===== src/rtl/alarm_controller_if.sv =====
`default_nettype none
// ============================================================================
// Module      : alarm_controller_if
// Description : Time-of-day, alarm programming and control bundle for the
//               alarm stage downstream of the digital clock counter.
// Revision    : 1.0
// ============================================================================
interface alarm_controller_if;
    logic [4:0] hours;
    logic [5:0] minutes;
    logic [5:0] seconds;
    logic       set_alarm;
    logic [4:0] alarm_hours_in;
    logic [5:0] alarm_minutes_in;
    logic       alarm_enable;
    logic       snooze;
    logic       stop;
    logic       alarm_on;
    logic       snoozing;
    logic [1:0] snooze_count;
    logic [4:0] alarm_hours;
    logic [5:0] alarm_minutes;
    logic       set_err;

    modport master (
        output hours, minutes, seconds, set_alarm, alarm_hours_in,
               alarm_minutes_in, alarm_enable, snooze, stop,
        input  alarm_on, snoozing, snooze_count, alarm_hours, alarm_minutes,
               set_err
    );

    modport slave (
        input  hours, minutes, seconds, set_alarm, alarm_hours_in,
               alarm_minutes_in, alarm_enable, snooze, stop,
        output alarm_on, snoozing, snooze_count, alarm_hours, alarm_minutes,
               set_err
    );
endinterface
`default_nettype wire


===== src/rtl/alarm_controller.sv =====
`default_nettype none
// ============================================================================
// Module      : alarm_controller
// Description : Programmable alarm with timed ring-out, stop and bounded snooze.
// Revision    : 1.0
// ============================================================================
module alarm_controller #(
    parameter int RING_SECS   = 60,
    parameter int SNOOZE_SECS = 300,
    parameter int MAX_SNOOZES = 3
) (
    input  wire logic          Clk_1sec,
    input  wire logic          reset,
    alarm_controller_if.slave  bus
);
    // One-hot-style encoding so each status output is a flop bit directly
    localparam logic [1:0] c_IDLE    = 2'b00;
    localparam logic [1:0] c_RINGING = 2'b01;
    localparam logic [1:0] c_SNOOZE  = 2'b10;

    localparam logic [8:0] c_RING_LOAD   = 9'(RING_SECS - 1);
    localparam logic [8:0] c_SNOOZE_LOAD = 9'(SNOOZE_SECS - 1);
    localparam logic [1:0] c_MAX_SNOOZES = 2'(MAX_SNOOZES);

    logic [1:0] r_state,         w_state_nxt;
    logic [8:0] r_ring_cnt,      w_ring_cnt_nxt;
    logic [8:0] r_snz_cnt,       w_snz_cnt_nxt;
    logic [1:0] r_snooze_count,  w_snooze_count_nxt;
    logic [4:0] r_alarm_hours,   w_alarm_hours_nxt;
    logic [5:0] r_alarm_minutes, w_alarm_minutes_nxt;
    logic       r_set_err,       w_set_err_nxt;
    logic       w_set_valid;
    logic       w_match;

    always_ff @(posedge Clk_1sec) begin
        if (reset) begin
            r_state         <= c_IDLE;
            r_ring_cnt      <= '0;
            r_snz_cnt       <= '0;
            r_snooze_count  <= '0;
            r_alarm_hours   <= '0;
            r_alarm_minutes <= '0;
            r_set_err       <= 1'b0;
        end else begin
            r_state         <= w_state_nxt;
            r_ring_cnt      <= w_ring_cnt_nxt;
            r_snz_cnt       <= w_snz_cnt_nxt;
            r_snooze_count  <= w_snooze_count_nxt;
            r_alarm_hours   <= w_alarm_hours_nxt;
            r_alarm_minutes <= w_alarm_minutes_nxt;
            r_set_err       <= w_set_err_nxt;
        end
    end

    always_comb begin
        w_state_nxt         = r_state;
        w_ring_cnt_nxt      = r_ring_cnt;
        w_snz_cnt_nxt       = r_snz_cnt;
        w_snooze_count_nxt  = r_snooze_count;
        w_alarm_hours_nxt   = r_alarm_hours;
        w_alarm_minutes_nxt = r_alarm_minutes;
        w_set_err_nxt       = 1'b0;
        w_set_valid = (bus.alarm_hours_in <= 5'd23) && (bus.alarm_minutes_in <= 6'd59);
        w_match     = (bus.hours == r_alarm_hours) && (bus.minutes == r_alarm_minutes)
                   && (bus.seconds == 6'd0);

        if (bus.set_alarm && w_set_valid) begin
            w_alarm_hours_nxt   = bus.alarm_hours_in;
            w_alarm_minutes_nxt = bus.alarm_minutes_in;
            w_state_nxt         = c_IDLE;
        end else begin
            // A rejected load only flags the error; the FSM carries on normally
            w_set_err_nxt = bus.set_alarm;
            if (!bus.alarm_enable || bus.stop) begin
                w_state_nxt = c_IDLE;
            end else begin
                case (r_state)
                    c_IDLE: begin
                        if (w_match) begin
                            w_state_nxt    = c_RINGING;
                            w_ring_cnt_nxt = c_RING_LOAD;
                        end
                    end
                    c_RINGING: begin
                        if (bus.snooze && (r_snooze_count < c_MAX_SNOOZES)) begin
                            w_state_nxt        = c_SNOOZE;
                            w_snooze_count_nxt = r_snooze_count + 2'd1;
                            w_snz_cnt_nxt      = c_SNOOZE_LOAD;
                        end else if (r_ring_cnt == 9'd0) begin
                            w_state_nxt = c_IDLE;
                        end else begin
                            w_ring_cnt_nxt = r_ring_cnt - 9'd1;
                        end
                    end
                    c_SNOOZE: begin
                        if (r_snz_cnt == 9'd0) begin
                            w_state_nxt    = c_RINGING;
                            w_ring_cnt_nxt = c_RING_LOAD;
                        end else begin
                            w_snz_cnt_nxt = r_snz_cnt - 9'd1;
                        end
                    end
                    default: w_state_nxt = c_IDLE;
                endcase
            end
        end

        if (w_state_nxt == c_IDLE) begin
            w_snooze_count_nxt = 2'd0;
        end
    end

    always_comb begin
        bus.alarm_on      = r_state[0];
        bus.snoozing      = r_state[1];
        bus.snooze_count  = r_snooze_count;
        bus.alarm_hours   = r_alarm_hours;
        bus.alarm_minutes = r_alarm_minutes;
        bus.set_err       = r_set_err;
    end
endmodule
`default_nettype wire

===== src/flat_wrapper.sv =====
// flat-port wrapper written by rule: the top's interface ports become plain ports
module alarm_controller_flat 
#(
    parameter int RING_SECS   = 60,
    parameter int SNOOZE_SECS = 300,
    parameter int MAX_SNOOZES = 3
)
  (Clk_1sec, reset, bus_hours, bus_minutes, bus_seconds, bus_set_alarm, bus_alarm_hours_in, bus_alarm_minutes_in, bus_alarm_enable, bus_snooze, bus_stop, bus_alarm_on, bus_snoozing, bus_snooze_count, bus_alarm_hours, bus_alarm_minutes, bus_set_err);
  alarm_controller_if bus_i ();
  input  wire logic Clk_1sec;
  input  wire logic reset;
  input wire logic [$bits(bus_i.hours)-1:0] bus_hours;
  input wire logic [$bits(bus_i.minutes)-1:0] bus_minutes;
  input wire logic [$bits(bus_i.seconds)-1:0] bus_seconds;
  input wire logic [$bits(bus_i.set_alarm)-1:0] bus_set_alarm;
  input wire logic [$bits(bus_i.alarm_hours_in)-1:0] bus_alarm_hours_in;
  input wire logic [$bits(bus_i.alarm_minutes_in)-1:0] bus_alarm_minutes_in;
  input wire logic [$bits(bus_i.alarm_enable)-1:0] bus_alarm_enable;
  input wire logic [$bits(bus_i.snooze)-1:0] bus_snooze;
  input wire logic [$bits(bus_i.stop)-1:0] bus_stop;
  output wire logic [$bits(bus_i.alarm_on)-1:0] bus_alarm_on;
  output wire logic [$bits(bus_i.snoozing)-1:0] bus_snoozing;
  output wire logic [$bits(bus_i.snooze_count)-1:0] bus_snooze_count;
  output wire logic [$bits(bus_i.alarm_hours)-1:0] bus_alarm_hours;
  output wire logic [$bits(bus_i.alarm_minutes)-1:0] bus_alarm_minutes;
  output wire logic [$bits(bus_i.set_err)-1:0] bus_set_err;
  assign bus_i.hours = bus_hours;
  assign bus_i.minutes = bus_minutes;
  assign bus_i.seconds = bus_seconds;
  assign bus_i.set_alarm = bus_set_alarm;
  assign bus_i.alarm_hours_in = bus_alarm_hours_in;
  assign bus_i.alarm_minutes_in = bus_alarm_minutes_in;
  assign bus_i.alarm_enable = bus_alarm_enable;
  assign bus_i.snooze = bus_snooze;
  assign bus_i.stop = bus_stop;
  assign bus_alarm_on = bus_i.alarm_on;
  assign bus_snoozing = bus_i.snoozing;
  assign bus_snooze_count = bus_i.snooze_count;
  assign bus_alarm_hours = bus_i.alarm_hours;
  assign bus_alarm_minutes = bus_i.alarm_minutes;
  assign bus_set_err = bus_i.set_err;
  alarm_controller #(.RING_SECS(RING_SECS), .SNOOZE_SECS(SNOOZE_SECS), .MAX_SNOOZES(MAX_SNOOZES)) u_core (.Clk_1sec(Clk_1sec), .reset(reset), .bus(bus_i));
endmodule

===== config.mk =====
export PLATFORM = asap7
export DESIGN_NAME = alarm_controller_flat
export DESIGN_NICKNAME = d
export VERILOG_FILES = /design/src/rtl/alarm_controller_if.sv /design/src/rtl/alarm_controller.sv /design/src/flat_wrapper.sv
export SDC_FILE = /design/constraint.sdc
export NUM_CORES = 1
export LEC_CHECK = 0
export ABC_AREA = 1
export BUFFER_PORTS_ARGS = -buffer_cell BUFx4_ASAP7_75t_R
export CAP_MARGIN = 30
export CORE_MARGIN = 1
export CORE_UTILIZATION = 36
export CORNER = BC
export CTS_CLUSTER_DIAMETER = 10
export DETAILED_ROUTE_END_ITERATION = 8
export RECOVER_POWER = 50
export SYNTH_ARGS = -nofsm -noshare
export SYNTH_HDL_FRONTEND = slang
export SYNTH_SLANG_ARGS = --single-unit
export TNS_END_PERCENT = 50

===== constraint.sdc =====
# times in ps, capacitances in fF
create_clock -name Clk_1sec -period 220 [get_ports Clk_1sec]
set_clock_uncertainty 20 [all_clocks]
set_input_delay 33 -clock Clk_1sec [delete_from_list [all_inputs] [get_ports Clk_1sec]]
set_output_delay 33 -clock Clk_1sec [all_outputs]
set_load 5 [all_outputs]

===== asap7_excerpts/config.mk =====
# Excerpt of asap7/config.mk
# The design's config.mk overrides what is set with ?=.
export DONT_USE_CELLS          = *x1p*_ASAP7* *xp*_ASAP7*
export DONT_USE_CELLS          += SDF* ICG*
export IO_PLACER_H             ?= M4
export IO_PLACER_V             ?= M5
export PLACE_DENSITY ?= 0.60
export MIN_ROUTING_LAYER       ?= M2
export MIN_CLK_ROUTING_LAYER   ?= M4
export MAX_ROUTING_LAYER       ?= M7

===== asap7_excerpts/tech.lef =====
# Excerpt of asap7/lef/asap7_tech_1x_201209.lef
LAYER M1
  TYPE ROUTING ;
  DIRECTION VERTICAL ;
  PITCH 0.036 ;
  WIDTH 0.018 ;
END M1
LAYER M2
  TYPE ROUTING ;
  DIRECTION HORIZONTAL ;
  WIDTH 0.018 ;
  PITCH 0.045 0.036 ;
END M2
LAYER M3
  TYPE ROUTING ;
  DIRECTION VERTICAL ;
  PITCH 0.036 ;
  WIDTH 0.018 ;
END M3
LAYER M4
  TYPE ROUTING ;
  DIRECTION HORIZONTAL ;
  PITCH 0.048 ;
  WIDTH 0.024 ;
END M4
LAYER M5
  TYPE ROUTING ;
  DIRECTION VERTICAL ;
  PITCH 0.048 ;
  WIDTH 0.024 ;
END M5
LAYER M6
  TYPE ROUTING ;
  DIRECTION HORIZONTAL ;
  PITCH 0.064 ;
  WIDTH 0.032 ;
END M6
LAYER M7
  TYPE ROUTING ;
  DIRECTION VERTICAL ;
  PITCH 0.064 ;
  WIDTH 0.032 ;
  TYPE ROUTING ;
  DIRECTION VERTICAL ;
END M7
# Excerpt of asap7/lef/asap7sc7p5t_28_R_1x_220121a.lef
SITE asap7sc7p5t
  CLASS CORE ;
  SIZE 0.054 BY 0.270 ;
END asap7sc7p5t

===== asap7_excerpts/setRC.tcl =====
# Excerpt of asap7/setRC.tcl
# kohm/um and fF/um, for estimates until the routed wires are extracted.
set_layer_rc -layer M2 -resistance 4.62311E-02 -capacitance 1.84542E-01
set_layer_rc -layer M3 -resistance 3.63251E-02 -capacitance 1.53955E-01
set_layer_rc -layer M4 -resistance 2.03083E-02 -capacitance 1.89434E-01
set_layer_rc -layer M5 -resistance 1.93005E-02 -capacitance 1.71593E-01
set_layer_rc -layer M6 -resistance 1.18619E-02 -capacitance 1.76146E-01
set_layer_rc -layer M7 -resistance 1.25311E-02 -capacitance 1.47030E-01
set_wire_rc -signal -resistance 3.23151E-02 -capacitance 1.73323E-01
set_wire_rc -clock -resistance 5.13971E-02 -capacitance 1.44549E-01

===== asap7_excerpts/cells.lib =====
/* Excerpt of the cell library that the flow read, with its values unchanged. It holds, for a
   selection of cell families, the type with the most total area after synthesis of run 1. It also
   covers part of the worst setup path after layout of run 1. Some of that path's arcs have their
   delay table, with only the index points near the path's slews and loads. Further tables are
   examples, with their first few index points only. Units and nominal conditions, the same in each
   file, are given once. Everything else is left out. */
/* asap7/lib/NLDM/asap7sc7p5t_AO_RVT_FF_nldm_211120.lib.gz */
library (asap7sc7p5t_AO_RVT_FF_nldm_211120) {
  delay_model : table_lookup;
  capacitive_load_unit (1,ff);
  leakage_power_unit : "1pW";
  time_unit : "1ps";
  voltage_unit : "1V";
  nom_temperature : 0;
  nom_voltage : 0.77;
  operating_conditions (PVT_0P77V_0C) {
    process : 1;
    temperature : 0;
    voltage : 0.77;
  }
  lu_table_template (delay_template_7x7_x1) {
    variable_1 : input_net_transition;
    variable_2 : total_output_net_capacitance;
  }
  power_lut_template (power_template_7x7_x1) {
    variable_1 : input_transition_time;
    variable_2 : total_output_net_capacitance;
  }
  cell (AOI21x1_ASAP7_75t_R) {
    area : 0.11664;
    leakage_power () {
      value : 80.7926;
    }
    pin (Y) {
      direction : output;
      function : "(!A1 * !B) + (!A2 * !B)";
      max_capacitance : 23.04;
      timing () {
        related_pin : "A2";
        timing_sense : negative_unate;
        timing_type : combinational;
        cell_fall (delay_template_7x7_x1) {
          index_1 ("20, 40");
          index_2 ("1.44, 2.88, 5.76");
          values ( \
            "10.0469, 13.3079, 19.2672", \
            "12.2812, 16.0728, 22.8223" \
          );
        }
      }
      internal_power () {
        related_pin : "B";
        when : "(!A1 * !A2)";
        rise_power (power_template_7x7_x1) {
          index_1 ("5, 10, 20");
          index_2 ("0.36, 0.72, 1.44");
          values ( \
            "0.3248, 0.329582, 0.334552", \
            "0.319334, 0.321987, 0.326667", \
            "0.323579, 0.324528, 0.326231" \
          );
        }
      }
    }
    pin (A1) {
      direction : input;
      capacitance : 1.23979;
    }
    pin (A2) {
      direction : input;
      capacitance : 1.08977;
    }
    pin (B) {
      direction : input;
      capacitance : 1.24162;
    }
  }
}
/* asap7/lib/NLDM/asap7sc7p5t_INVBUF_RVT_FF_nldm_220122.lib.gz */
library (asap7sc7p5t_INVBUF_RVT_FF_nldm_211120) {
  lu_table_template (delay_template_7x7_x1) {
    variable_1 : input_net_transition;
    variable_2 : total_output_net_capacitance;
  }
  cell (BUFx3_ASAP7_75t_R) {
    area : 0.08748;
    pin (Y) {
      direction : output;
      function : "A";
      max_capacitance : 92.16;
      timing () {
        related_pin : "A";
        timing_sense : positive_unate;
        timing_type : combinational;
        cell_fall (delay_template_7x7_x1) {
          index_1 ("10, 20, 40");
          index_2 ("2.88, 5.76");
          values ( \
            "15.4008, 18.1104", \
            "18.4813, 21.196", \
            "23.1935, 26.0286" \
          );
        }
      }
    }
    pin (A) {
      direction : input;
      capacitance : 0.693513;
    }
  }
  cell (BUFx6f_ASAP7_75t_R) {
    area : 0.1458;
    pin (Y) {
      direction : output;
      function : "A";
      max_capacitance : 184.32;
      timing () {
        related_pin : "A";
        timing_sense : positive_unate;
        timing_type : combinational;
        cell_rise (delay_template_7x7_x1) {
          index_1 ("5, 10, 20, 40");
          index_2 ("5.76, 11.52, 23.04");
          values ( \
            "12.8783, 15.8158, 21.211", \
            "14.4453, 17.3573, 22.7503", \
            "17.0001, 19.9247, 25.3504", \
            "20.5212, 23.5191, 28.9429" \
          );
        }
      }
    }
    pin (A) {
      direction : input;
      capacitance : 1.33316;
    }
  }
}
/* asap7/lib/NLDM/asap7sc7p5t_OA_RVT_FF_nldm_211120.lib.gz */
library (asap7sc7p5t_OA_RVT_FF_nldm_211120) {
  cell (OA21x2_ASAP7_75t_R) {
    area : 0.10206;
    leakage_power () {
      value : 118.393;
    }
    pin (Y) {
      direction : output;
      function : "(A1 * B) + (A2 * B)";
      max_capacitance : 92.16;
    }
    pin (A1) {
      direction : input;
      capacitance : 0.618357;
    }
    pin (A2) {
      direction : input;
      capacitance : 0.64849;
    }
    pin (B) {
      direction : input;
      capacitance : 0.636321;
    }
  }
}
/* asap7/lib/NLDM/asap7sc7p5t_SIMPLE_RVT_FF_nldm_211120.lib.gz */
library (asap7sc7p5t_SIMPLE_RVT_FF_nldm_250407) {
  lu_table_template (delay_template_7x7) {
    variable_1 : input_net_transition;
    variable_2 : total_output_net_capacitance;
  }
  cell (NAND2x1_ASAP7_75t_R) {
    area : 0.08748;
    cell_leakage_power : 73.0228;
    leakage_power () {
      value : 73.0228;
    }
    pin (Y) {
      direction : output;
      function : "(!A) + (!B)";
      max_capacitance : 46.08;
    }
    pin (A) {
      direction : input;
      capacitance : 1.07898;
    }
    pin (B) {
      direction : input;
      capacitance : 1.08055;
    }
  }
  cell (NAND2x2_ASAP7_75t_R) {
    area : 0.1458;
    pin (Y) {
      direction : output;
      function : "(!A) + (!B)";
      max_capacitance : 92.16;
      timing () {
        related_pin : "B";
        timing_sense : negative_unate;
        timing_type : combinational;
        cell_rise (delay_template_7x7) {
          index_1 ("20, 40, 80");
          index_2 ("1.44, 2.88, 5.76");
          values ( \
            "10.1703, 12.9648, 17.418", \
            "13.4707, 17.103, 22.9483", \
            "18.4065, 23.1983, 30.8732" \
          );
        }
      }
    }
    pin (A) {
      direction : input;
      capacitance : 2.09909;
    }
    pin (B) {
      direction : input;
      capacitance : 2.22176;
    }
  }
  cell (NAND3x1_ASAP7_75t_R) {
    area : 0.16038;
    pin (Y) {
      direction : output;
      function : "(!A) + (!B) + (!C)";
      max_capacitance : 46.08;
      timing () {
        related_pin : "A";
        timing_sense : negative_unate;
        timing_type : combinational;
        cell_rise (delay_template_7x7) {
          index_1 ("5, 10, 20, 40");
          index_2 ("0.72, 1.44");
          values ( \
            "7.12961, 9.28674", \
            "8.72899, 10.8343", \
            "11.1919, 13.8669", \
            "14.7761, 18.2424" \
          );
        }
      }
    }
    pin (A) {
      direction : input;
      capacitance : 1.42068;
    }
    pin (B) {
      direction : input;
      capacitance : 1.38196;
    }
    pin (C) {
      direction : input;
      capacitance : 1.33341;
    }
  }
  cell (NOR2x2_ASAP7_75t_R) {
    area : 0.1458;
    pin (Y) {
      direction : output;
      function : "(!A * !B)";
      max_capacitance : 92.16;
      timing () {
        related_pin : "A";
        timing_sense : negative_unate;
        timing_type : combinational;
        cell_fall (delay_template_7x7) {
          index_1 ("20, 40, 80");
          index_2 ("1.44, 2.88");
          values ( \
            "10.7156, 13.02", \
            "13.7775, 16.8085", \
            "17.9366, 21.8517" \
          );
        }
      }
    }
    pin (A) {
      direction : input;
      capacitance : 2.10831;
    }
    pin (B) {
      direction : input;
      capacitance : 2.22658;
    }
  }
}
/* asap7/lib/NLDM/asap7sc7p5t_SEQ_RVT_FF_nldm_220123.lib */
library (asap7sc7p5t_SEQ_RVT_FF_nldm_220123) {
  lu_table_template (delay_template_7x7) {
    variable_1 : input_net_transition;
    variable_2 : total_output_net_capacitance;
  }
  power_lut_template (passive_power_template_7x1) {
    variable_1 : input_transition_time;
  }
  cell (DFFHQNx1_ASAP7_75t_R) {
    area : 0.2916;
    leakage_power () {
      value : 150.698;
    }
    pin (QN) {
      direction : output;
      function : "IQN";
      max_capacitance : 46.08;
      timing () {
        related_pin : "CLK";
        timing_sense : non_unate;
        timing_type : rising_edge;
        cell_fall (delay_template_7x7) {
          index_1 ("10, 20, 40, 80");
          index_2 ("1.44, 2.88, 5.76");
          values ( \
            "37.3171, 43.095, 51.954", \
            "40.0331, 45.8049, 54.6668", \
            "43.9543, 49.7248, 58.5865", \
            "49.1282, 54.8955, 63.7651" \
          );
        }
      }
    }
    pin (CLK) {
      direction : input;
      capacitance : 0.52201;
      internal_power () {
        when : "(!D * !QN)";
        fall_power (passive_power_template_7x1) {
          index_1 ("5, 10");
          values ( \
            "0.729938, 0.724046" \
          );
        }
      }
    }
    pin (D) {
      direction : input;
      capacitance : 0.62135;
    }
    ff (IQN,IQNN) {
      clocked_on : "CLK";
      next_state : "!D";
    }
  }
}

* Word-level counts from Yosys, hierarchy flattened
Cells that the tools add are included.
W data, S select, Z words.
** Storage, ports and cells
- Logic and storage cells :: 59
- Bits in registers :: 34
** Operators by class
- Reductions and logical operators :: 19
- Mux-type cells :: 15
- $lt $le $gt $ge :: 3
- Bitwise logic cells :: 2
- Equality and inequality tests :: 10
- Add/subtract/negate cells :: 3
** Operator list (count)
- $mux W9 :: 6
- $pmux W9 S3 :: 1
- $logic_not A9 Y1 :: 2
- $pmux W9 S2 :: 1
- $sub A9 B1 Y9 const B :: 2
- $mux W2 :: 6
- $reduce_and A7 Y1 :: 1
- $eq A6 B6 Y1 :: 1
- $le A6 B6 Y1 const B :: 1
- $logic_not A6 Y1 :: 1
- $ne A2 B1 Y1 const B :: 3
- $ne A2 B2 Y1 const B :: 3
- $pmux W2 S3 :: 1
- $eq A5 B5 Y1 :: 1
- $le A5 B5 Y1 const B :: 1
- $logic_and A1 B1 Y1 :: 5
- $reduce_and A5 Y1 :: 1
- $logic_not A2 Y1 :: 2
- $reduce_and A4 Y1 :: 1
- $reduce_or A2 Y1 :: 2
- $reduce_bool A3 Y1 :: 1
- $add A2 B1 Y2 const B :: 1
- $eq A2 B1 Y1 const B :: 1
- $eq A2 B2 Y1 const B :: 1
- 5 further kinds :: 6

* Depth between registers and ports, before layout
Gate-level depths: netlist of run 1.
- Depth in word-level cells :: 9
- Depth in mapped cells :: 10
- Mapped depth without buffers :: 9

* Least setup slack after synthesis of run 1
OpenSTA, ideal clock, no wires.
- Kind :: reg2reg
- Start point :: register u_core.r_state[0]
- End point :: register u_core.r_state[0]
- Path slack :: -2.8 ps
- Stages on the path, launching flop included :: 10
- Required time :: 184.9 ps
- Period minus slack after synthesis :: 222.8 ps
- Arrival :: 187.7 ps
- Setup time :: 15.1 ps
- Path buffers :: 1
- Path through :: DFFHQNx1 -> INVx5 -> NAND2x2 -> INVx5 -> AND3x4 -> INVx3 -> NAND2x2 -> NOR2x2 -> BUFx12f -> AND3x4
** Between the ends
- Longest elaborated chain between the ends :: 5
- Elaborated cells between the ends (all ways) :: 10
- Those cells by class :: eq/ne (2); mux (7); reduce/logical (1)
** RTL lines
- start: declaration :: line alarm_controller.sv:25 : logic [1:0] r_state, w_state_nxt;
- start signal: assignment :: line alarm_controller.sv:37 : r_state <= c_IDLE;
- start signal: assignment :: line alarm_controller.sv:45 : r_state <= w_state_nxt;
- $mux W2 :: line alarm_controller.sv:89 : end else if (r_ring_cnt == 9'd0) begin
- $mux W2 :: line alarm_controller.sv:85 : if (bus.snooze && (r_snooze_count < c_MAX_SNOOZES)) begin
- $pmux W2 S3 (*) :: line alarm_controller.sv:77 : case (r_state)
- $mux W2 (*) :: line alarm_controller.sv:74 : if (!bus.alarm_enable || bus.stop) begin
- $mux W2 (*) :: line alarm_controller.sv:67 : if (bus.set_alarm && w_set_valid) begin
Every way passes the cells marked *; elsewhere a longest branch is shown, timed or not.
A chain may end at the register's enable or synchronous reset.

* Worst setup path after layout of run 1
- Start point :: register u_core.r_snz_cnt[1]
- End point :: register u_core.r_snooze_count[1] (netlist: u_core.bus.snooze_count[1])
** Between the ends
- Longest elaborated chain between the ends :: 7
** RTL lines
- start: declaration :: line alarm_controller.sv:27 : logic [8:0] r_snz_cnt, w_snz_cnt_nxt;
- start signal: assignment :: line alarm_controller.sv:47 : r_snz_cnt <= w_snz_cnt_nxt;
- $logic_not A9 Y1 :: line alarm_controller.sv:96 : if (r_snz_cnt == 9'd0) begin
- $mux W2 :: line alarm_controller.sv:96
- $pmux W2 S3 :: line alarm_controller.sv:77
- $mux W2 :: line alarm_controller.sv:74
- $mux W2 :: line alarm_controller.sv:67
- $logic_not A2 Y1 :: line alarm_controller.sv:108 : if (w_state_nxt == c_IDLE) begin
- $reduce_or A2 Y1 (no source line)
- end signal: assignment :: line alarm_controller.sv:48 : r_snooze_count <= w_snooze_count_nxt;
- end: declaration :: line alarm_controller.sv:28 : logic [1:0] r_snooze_count, w_snooze_count_nxt;
No other way between the ends.

* The excerpt's cells in the synthesized netlist of run 1
** Instances and area
- DFFHQNx1 :: count 34, total area 9.914 µm²
- AOI21x1 :: count 27, total area 3.149 µm²
- NAND2x1 :: count 36, total area 3.149 µm²
- OA21x2 :: count 26, total area 2.654 µm²
- NAND2x2 :: count 6, total area 0.875 µm²
- NAND3x1 :: count 4, total area 0.642 µm²
- NOR2x2 :: count 3, total area 0.437 µm²
- BUFx6f :: count 2, total area 0.292 µm²
- other types (18) :: count 159, total area 16.461 µm²
- total :: count 297, total area 37.573 µm²

* Cell delays on the worst setup path of the routed design of run 1
With extracted wires. A load is pins plus wire; the timer also models wire resistance, so a delay can differ from the table's value at that load.
** Start of the path
- Kind :: reg2reg
- Launch clock arrival :: 38.2 ps
** Arcs
- DFFHQNx1 :: arc CLK to QN, edge in and out rise to fall, wire delay to the input 0.0 ps, slew at the input 25.2 ps, load capacitance 3.72 fF, cell delay 49.3 ps
- NAND2x2 :: arc B to Y, edge in and out fall to rise, wire delay to the input 0.3 ps, slew at the input 29.6 ps, load capacitance 5.02 fF, cell delay 18.6 ps
- NOR2x2 :: arc A to Y, edge in and out rise to fall, wire delay to the input 0.4 ps, slew at the input 23.6 ps, load capacitance 2.88 fF, cell delay 13.6 ps
- BUFx3 :: arc A to Y, edge in and out fall to fall, wire delay to the input 0.1 ps, slew at the input 14.9 ps, load capacitance 4.15 fF, cell delay 18.0 ps
- NAND3x1 :: arc A to Y, edge in and out fall to rise, wire delay to the input 0.2 ps, slew at the input 10.7 ps, load capacitance 1.17 fF, cell delay 10.2 ps
- AOI21x1 :: arc A2 to Y, edge in and out rise to fall, wire delay to the input 0.1 ps, slew at the input 20.2 ps, load capacitance 2.21 fF, cell delay 11.8 ps
- NOR2x1 :: arc B to Y, edge in and out fall to rise, wire delay to the input 0.1 ps, slew at the input 19.2 ps, load capacitance 1.34 fF, cell delay 11.3 ps
- BUFx6f :: arc A to Y, edge in and out rise to rise, wire delay to the input 0.0 ps, slew at the input 14.3 ps, load capacitance 14.12 fF, cell delay 18.4 ps
- AOI21x1 :: arc B to Y, edge in and out rise to fall, wire delay to the input 1.3 ps, slew at the input 19.6 ps, load capacitance 3.03 fF, cell delay 13.7 ps
- NOR3x1 :: arc A to Y, edge in and out fall to rise, wire delay to the input 0.3 ps, slew at the input 22.8 ps, load capacitance 0.71 fF, cell delay 9.8 ps
** End of the path
- Arrival :: 215.8 ps
- Required time :: 227.0 ps
- Path slack :: 11.3 ps

==> metrics, run 1 <==
post-synthesis sequential area ratio=0.264; Initial Util=0.370; wl on M2=282 µm; # fillers=533; xor/xnor share of the synthesized area=0.0768; min Tclk post-route=209 ps; total grt overflow=0; setup slack after layout=11.3 ps; Crit-path slowest cell=DFFHQNx1; commonest non-fill, non-tap cells in the layout=49 x BUFx4, 45 x INVx1, 36 x NAND2x1; Root Buffer=BUFx2; Post-Syn Instances=297; Std-Cell Rows=37; crit path cell chain=NAND2x2, NOR2x2, BUFx3, NAND3x1, AOI21x1, NOR2x1, BUFx6f, AOI21x1, NOR3x1; Layout area overhead=26.2%; Die H=12.2 µm; DRC violation total after the first TritonRoute iteration=38; Mapped Nets=331; Avg Cell Area, Syn=0.127 µm²; main combinational cell family by area after synthesis=simple AND/OR/NAND/NOR gates; maximum vdd drop=3.24 mV; via count=2591; post-layout util=0.468; Slew HR=0.718; post-synthesis cell type count=26; ANT nets after route=0; Multi-input gate area=24.2 µm²; FF/Latch Area=9.93 µm²; Startpoint Class=register; cts repair resizes=0; Critical Path Max Stage Delay=49 ps; H-tree depth=2; Top Ports=50; most common cell after layout, fill and taps aside=BUFx4; PD cells=11500 nW/µm²; # DRC=0; core area=101 µm²; Hold Path Depth=3; cell taking the most area after synthesis=DFFHQNx1; worst skew pair latency=39 ps; Port Buffers=49; final hold violations=0; FF-to-FF setup slack=11 ps; FF-to-FF End=u_core.bus.snooze_count[1]; TritonCTS clock tree=built; share of cells above drive strength 1=0.439; TritonRoute pass-1 iters=3; total of max-cap violations=0; final instance area=47.4 µm²; Max FO, Critical Path=11; Total Wirelength=712 µm; largest net degree at the start of global routing=19; area share of the largest cell type after synthesis=0.264; setup TNS=0 ps; routability cong.=0.521; warnings from Yosys=1; drt wl/cell=1.57 µm; post-synthesis simple-gate area fraction=0.323; Post-Syn Area=37.6 µm²; FMAX=4790 MHz; HP Class=input port to register; first-pass GRT wire length=1.18 mm; Clock Path Buffers=2; Hold Path Sink=u_core.bus.alarm_hours[2]; unrepaired setup endpoints after global routing=no; M3 routed WL=352 µm; Placed Area=45.6 µm²; M4 wire length=41 µm; clock-pin slew on the worst setup and hold paths=26 ps; WP data arrival=216 ps; Synth area leaders=DFFHQNx1 26%, NAND2x1 8.4%, AOI21x1 8.4%; Die X=12.2 µm; R2R Path Start=u_core.r_snz_cnt[1]; Hold Path Origin=bus_alarm_hours_in[2]; # setup viols final=0; CP most frequent cell=AOI21x1; Yosys reg bits=34; critical path required time=227 ps; hpwl dp=558 µm; type of the worst setup path=register to register; All-Layer GR Usage=0.0612; Nets=413; CP endpoint kind=register; FF-to-FF path depth=9; Clock Sinks=34; Placement Setup Slack=11.2 ps; antenna cells=0; Slew @ Worst Pin=90.2 ps; adder-cell share of the synthesized area=0; vias in the first global route=2687; Compound-Gate Fraction of Synth Area=0.244; Slew Viols, Final=0; status=complete, no violations; Vias/cell=5.71; Leak Pwr=32.5 nW; CTS buffer count=5; final critical-path share of the clock period=0.949; die area=149 µm²
## worst max-delay path: cells and delay by family, from the launching register on
family / cells / cell delay (ps)
AND/OR/NAND/NOR: 5 / 64
flip-flops: 1 / 49
buffers and inverters: 2 / 36
AO/OA/AOI/OAI: 2 / 26
## state kept, by name, summed over array words and instances (netlist names)
register,cells
u_core.bus.alarm_hours,5
u_core.bus.alarm_minutes,6
u_core.r_snz_cnt,9
u_core.bus.snooze_count,2
u_core.r_ring_cnt,9
u_core.bus.set_err,1
u_core.r_state,2
## power by group
group | internal [W] | switching, W | total (W)
Combinational | 0.0000727 | 0.0000634 | 0.000136
Clock | 0.0000780 | 0.0000854 | 0.000163
Sequential | 0.000239 | 0.00000506 | 0.000244
Total | 0.000390 | 0.000154 | 0.000543
## cell usage after synthesis
| cell | n |
|---|---|
| OR4x1 | 2 |
| OAI21x1 | 19 |
| NOR3x1 | 3 |
| NAND3x1 | 4 |
| INVx5 | 2 |
| NOR2x1 | 27 |
| NAND3x2 | 9 |
| BUFx4f | 1 |
| INVx1 | 45 |
| BUFx12f | 2 |
| XNOR2x2 | 7 |
| NAND2x1 | 36 |
| BUFx2 | 4 |
| OA21x2 | 26 |
| AOI21x1 | 27 |
| NAND2x2 | 6 |
| OR2x2 | 1 |
| AND3x1 | 4 |
| AND3x4 | 2 |
| AND2x2 | 6 |
| AO21x1 | 13 |
| INVx3 | 1 |
| BUFx6f | 2 |
| NOR2x2 | 3 |
| DFFHQNx1 | 34 |
| XOR2x2 | 11 |
## layout make-up
| class | instances | share of cell area |
|---|---|---|
| clock buffers | 8 | 0.0166 |
| well taps | 74 | 0.0455 |
| multi-input cells | 206 | 0.510 |
| inverters | 48 | 0.0474 |
| flip-flops and latches | 34 | 0.209 |
| repair buffers | 84 | 0.171 |
## logic make-up (layout without fill, tap and decap cells)
kind of cell	count (synthesis)	count (layout)
and+or+nand+nor	103	103
buffers and inverters	57	140
DFF	34	34
xor gates and xnor gates	18	18
AOI/OAI and AO/OA	85	85
## metal layers
| layer | vias up | track usage | share of wire |
|---|---|---|---|
| M1 | 1099 | - | - |
| M2 | 1373 | 0.124 | 0.40 |
| M3 | 75 | 0.128 | 0.49 |
| M4 | 44 | 0.0227 | 0.058 |
| M5 | 0 | 0.0238 | 0.049 |
| M6 | 0 | 0 | 0 |
| M7 | - | 0 | 0 |
## per-stage QoR
step	total power, W	instances	hold WS [ps]
after global routing	0.000557	454	0.679
after detailed placement	0.000385	432	26.0
after floorplan	0.000343	297	13.0
final	0.000543	454	3.10
after global placement	0.000384	432	25.9
after CTS	0.000547	453	2.47
## repair_timing
action                                  4_1_cts  5_1_grt
hold buffers                                 13        0
hold endpoints to repair                     12        0
endpoints found under the setup margin        0        1
setup buffers                                 0        1
## how the worst max path moves through the flow
stage / startpoint / end / slack, ps / cells after the start
4_1_cts: u_core.r_snz_cnt[1] / u_core.bus.snooze_count[1] / 10 / 9
2_1_floorplan: u_core.r_snz_cnt[0] / u_core.r_ring_cnt[6] / 1 / 9
3_3_place_gp: bus_alarm_minutes_in[5] / u_core.r_ring_cnt[3] / 14 / 10
6_report: u_core.r_snz_cnt[1] / u_core.bus.snooze_count[1] / 11 / 9
5_1_grt: u_core.r_snz_cnt[1] / u_core.bus.snooze_count[1] / 1 / 9
3_5_place_dp: u_core.r_snz_cnt[1] / u_core.r_snz_cnt[2] / 11 / 8
(Power assumes the default switching activity.)
==> run 2, diff against run 1 <==
--- a/config.mk
+++ b/config.mk
@@ -8,7 +8,7 @@
 export ABC_AREA = 1
 export BUFFER_PORTS_ARGS = -buffer_cell BUFx4_ASAP7_75t_R
 export CAP_MARGIN = 30
-export CORE_MARGIN = 1
+export CORE_MARGIN = 2.5
 export CORE_UTILIZATION = 36
 export CORNER = BC
 export CTS_CLUSTER_DIAMETER = 10
==> metrics, run 2 (synthesis results as in run 1) <==
CP endpoint kind=register; die area=232 µm² (+55%); drt wl/cell=1.67 µm (+6.3%); Initial Util=0.370 (unchanged); Root Buffer=BUFx2; DRC violation total after the first TritonRoute iteration=30 (-21%); final hold violations=0 (unchanged); total of max-cap violations=0 (unchanged); CTS buffer count=5 (unchanged); WP data arrival=227 ps (+11 ps); setup TNS=0 ps (unchanged); ANT nets after route=0 (unchanged); vias in the first global route=2661 (-0.97%); Slew HR=0.708 (-0.00980); worst skew pair latency=40 ps (about the same); Finished Layout Cells=465 (+2.4%); Worst Hold Slack=2.94 ps (-0.155 ps); All-Layer GR Usage=0.0410 (-0.0202); H-tree depth=2 (unchanged); Slew Viols, Final=0 (unchanged); Startpoint Class=register; Nets=424 (+2.7%); share of cells above drive strength 1=0.455 (+0.0158); Vias/cell=5.63 (-1.3%); wl on M2=280 µm (-0.71%); maximum vdd drop=2.77 mV (-14%); Port Buffers=49 (unchanged); CP endpoint=u_core.r_snz_cnt[2]; M4 wire length=53 µm (+29%); Hold Path Origin=bus_alarm_hours_in[2]; commonest non-fill, non-tap cells in the layout=49 x BUFx4, 45 x INVx1, 36 x NAND2x1; R2R Path Start=u_core.r_snz_cnt[1]; antenna cells=0 (unchanged); total grt overflow=0 (unchanged); Clock Path Buffers=2 (unchanged); final critical-path share of the clock period=0.977 (+0.0284); PD cells=10700 nW/µm² (-6.9%); hpwl dp=618 µm (+11%); Layout area overhead=28.3%; clock-pin slew on the worst setup and hold paths=27 ps (about the same); Leak Pwr=33.4 nW (+2.7%); largest net degree at the start of global routing=19 (unchanged); type of the worst setup path=register to register; Clock Sinks=34 (unchanged); Die X=15.2 µm (+25%); HP Class=input port to register; min Tclk post-route=215 ps (+6.25 ps); Total Wirelength=775 µm (+8.8%); Slew @ Worst Pin=93.3 ps (+3.14 ps); unrepaired setup endpoints after global routing=no; FF/Latch Area=9.93 µm² (unchanged); # DRC=0 (unchanged); status=complete, no violations; most common cell after layout, fill and taps aside=BUFx4; Max FO, Critical Path=9 (-2); # setup viols final=0 (unchanged); dpl cells=431 (-0.23%); M3 routed WL=375 µm (+6.5%); TritonRoute pass-1 iters=4 (+1); critical path required time=232 ps (+5 ps); Multi-input gate area=24.2 µm² (unchanged); # fillers=533 (unchanged); TritonCTS clock tree=built; Top Ports=50 (unchanged); via count=2620 (+1.1%); first-pass GRT wire length=1.23 mm (+4.1%); routability cong.=0.521 (about the same); FMAX=4650 MHz (-2.9%); core area=101 µm² (unchanged); FF-to-FF path depth=8 (-1); Die H=15.2 µm (+25%); CP Launch Point=u_core.r_snz_cnt[1]; Std-Cell Rows=37 (unchanged); FF-to-FF End=u_core.r_snz_cnt[2]; FF-to-FF setup slack=5 ps (-6 ps)
run 2: stage by stage:
| step | util | setup slack [ps] | instance area, µm² | power, W |
|---|---|---|---|---|
| 2_1_floorplan | - | 1.14 | 37.6 | 0.000343 |
| 3_3_place_gp | 0.449 | 6.82 | 45.5 | 0.000385 |
| 3_5_place_dp | 0.449 | 5.19 | 45.5 | 0.000385 |
| 4_1_cts | 0.465 | 0.140 | 47.1 | 0.000520 |
| 5_1_grt | 0.475 | 0.0179 | 48.2 | 0.000533 |
| 6_report | 0.475 | 5.01 | 48.2 | 0.000514 |
run 2: cell type report:
class / count / share of cell area
Timing Repair Buffer: 95 / 0.188
Clock inverter: 3 / 0.00514
Tap cell: 74 / 0.0448
Multi-Input combinational cell: 206 / 0.502
Sequential cell: 34 / 0.206
Clock buffer: 5 / 0.00756
Inverter: 48 / 0.0466
run 2: how the worst min path moves through the flow:
stage	endpoint	slack [ps]	cells after the start
finish	u_core.bus.alarm_hours[2]	3	3
global route	u_core.bus.alarm_hours[2]	0.2	3
CTS	u_core.bus.alarm_minutes[5]	0.6	3
detailed placement	u_core.r_snz_cnt[5]	26	3
global placement	u_core.r_snz_cnt[5]	25	3
floorplan	u_core.bus.set_err	13	1
run 2: per-layer routing:
| metal | global-route usage | vias up | share of wire |
|---|---|---|---|
| M1 | - | 1121 | - |
| M2 | 0.0760 | 1383 | 0.36 |
| M3 | 0.0830 | 70 | 0.48 |
| M4 | 0.0177 | 44 | 0.068 |
| M5 | 0.0236 | 2 | 0.085 |
| M6 | 0 | 0 | 0 |
| M7 | 0 | - | 0 |
run 2: what timing repair did:
action | CTS | global route
hold buffers | 14 | 5
setup buffers | 0 | 6
endpoints found under the hold margin | 12 | 5
gates resized for setup | 0 | 2
endpoints found under the setup margin | 0 | 4
run 2: report_power, final:
group	switching, W	leakage (nW)	internal, W	total [W]
Combinational	0.0000635	27.4	0.0000746	0.000138
Sequential	0.00000504	5.61	0.000239	0.000244
Clock	0.0000919	0.397	0.0000399	0.000132
Total	0.000161	33.4	0.000353	0.000514
run 2: worst max-delay path: stages, from the launching register on:
cell      delay (ps)
DFFHQNx1          50
NAND2x2           18
NOR2x2            18
NAND2x2           16
OAI21x1           13
NAND2x2           14
BUFx3             20
AND3x1            20
OA21x2            16
==> run 3, diff against run 2 <==
--- a/config.mk
+++ b/config.mk
@@ -8,7 +8,7 @@
 export ABC_AREA = 1
 export BUFFER_PORTS_ARGS = -buffer_cell BUFx4_ASAP7_75t_R
 export CAP_MARGIN = 30
-export CORE_MARGIN = 2.5
+export CORE_MARGIN = 1.5
 export CORE_UTILIZATION = 36
 export CORNER = BC
 export CTS_CLUSTER_DIAMETER = 10
==> metrics, run 3 (synthesis results as in run 1) <==
status=complete, no violations; Port Buffers=49 (unchanged); # DRC=0 (unchanged); M3 routed WL=358 µm (-4.5%); Slew @ Worst Pin=94.2 ps (+0.843 ps); antenna cells=0 (unchanged); maximum vdd drop=3.61 mV (+30%); Slew Viols, Final=0 (unchanged); Top Ports=50 (unchanged); PD cells=11100 nW/µm² (+4.2%); drt wl/cell=1.58 µm (-5.1%); Multi-input gate area=24.2 µm² (unchanged); clock-pin slew on the worst setup and hold paths=26 ps (about the same); CP endpoint kind=register; Leak Pwr=32.5 nW (-2.9%); Die X=13.2 µm (-13%); Startpoint Class=register; unrepaired setup endpoints after global routing=no; Nets=414 (-2.4%); All-Layer GR Usage=0.0524 (+0.0115); final hold violations=0 (unchanged); HP Class=input port to register; Total Wirelength=720 µm (-7.1%); final critical-path share of the clock period=0.950 (-0.0272); commonest non-fill, non-tap cells in the layout=49 x BUFx4, 45 x INVx1, 36 x NAND2x1; most common cell after layout, fill and taps aside=BUFx4; largest net degree at the start of global routing=19 (unchanged); WP data arrival=216 ps (-11 ps); # setup viols final=0 (unchanged); total grt overflow=0 (unchanged); Vias/cell=5.72 (+1.5%); Std-Cell Rows=37 (unchanged); Clock Sinks=34 (unchanged); type of the worst setup path=register to register; share of cells above drive strength 1=0.441 (-0.0143); Die H=13.2 µm (-13%); post-layout util=0.467 (-0.00819); worst skew pair latency=39 ps (about the same); FF/Latch Area=9.93 µm² (unchanged); Max FO, Critical Path=11 (+2); routability cong.=0.517 (-0.90%); TritonCTS clock tree=built; wl on M2=289 µm (+3.2%); hpwl dp=581 µm (-6.0%); H-tree depth=2 (unchanged); Layout area overhead=26.1%; via count=2603 (-0.65%); TritonRoute pass-1 iters=2 (-2); Root Buffer=BUFx2; M4 wire length=29 µm (-45%); CTS buffer count=5 (unchanged); Slew HR=0.706 (-0.00263); total of max-cap violations=0 (unchanged); ANT nets after route=0 (unchanged); core area=101 µm² (unchanged); Clock Path Buffers=2 (unchanged); die area=175 µm² (-25%); first-pass GRT wire length=1.21 mm (-1.7%); FMAX=4780 MHz (+2.9%); setup TNS=0 ps (unchanged); Initial Util=0.370 (unchanged); min Tclk post-route=209 ps (-5.98 ps); DRC violation total after the first TritonRoute iteration=38 (+27%); critical path required time=227 ps (-5 ps); vias in the first global route=2686 (+0.94%); # fillers=551 (+3.4%)
==> run 3: final timing paths <==
| check | start | end | slack, ps | cells past startpoint |
|---|---|---|---|---|
| min reg2reg | u_core.r_snz_cnt[5] | u_core.r_snz_cnt[5] | 27 | 3 |
| max reg2reg | u_core.r_snz_cnt[2] | u_core.bus.snooze_count[0] | 11 | 9 |
| min | bus_alarm_minutes_in[0] | u_core.bus.alarm_minutes[0] | 4 | 3 |
| max | u_core.r_snz_cnt[2] | u_core.bus.snooze_count[0] | 11 | 9 |
==> run 3: metal layers <==
layer / global-route usage / up-vias / share of wire
M2: 0.109 / 1375 / 0.40
M1: - / 1101 / -
M4: 0.0155 / 40 / 0.040
M5: 0.0226 / 0 / 0.060
M6: 0 / 0 / 0
M7: 0 / - / 0
M3: 0.108 / 87 / 0.50
==> run 3: report_power, final <==
group          switching [W]  internal (W)
clock network      0.0000832     0.0000633
registers         0.00000517      0.000239
logic              0.0000630     0.0000728
total               0.000151      0.000375
==> run 3: layout make-up <==
class                      count  area share
multi-input combinational    206       0.511
timing repair buffer          85       0.172
clock buffer                   8      0.0151
sequential                    34       0.210
inverter                      48      0.0474
tap                           74      0.0456
==> run 3: repair_timing <==
item,CTS,global route
setup buffers,0,1
endpoints found under the setup margin,0,2
endpoints found under the hold margin,12,0
resized for setup,0,0
hold buffers,13,0
==> run 3: critical path, stage by stage (launching register included) <==
cell and delay (ps):
DFFHQNx1 47, NAND2x1 21, NOR2x2 12, BUFx3 18, NAND3x1 10, AOI21x1 12
NOR2x1 12, BUFx6f 18, AOI21x1 14, NOR3x1 10
==> run 3: through the flow <==
| step | cells | area (µm²) | worst slack, ps | power, W | hold WS [ps] |
|---|---|---|---|---|---|
| floorplan | 297 | 37.6 | 1.14 | 0.000343 | 13.0 |
| global placement | 433 | 45.6 | 11.5 | 0.000384 | 25.6 |
| detailed placement | 433 | 45.6 | 11.4 | 0.000385 | 26.6 |
| CTS | 454 | 47.3 | 8.74 | 0.000532 | 2.62 |
| global route | 455 | 47.4 | 1.13 | 0.000544 | 0.950 |
| finish | 455 | 47.4 | 11.0 | 0.000526 | 3.67 |
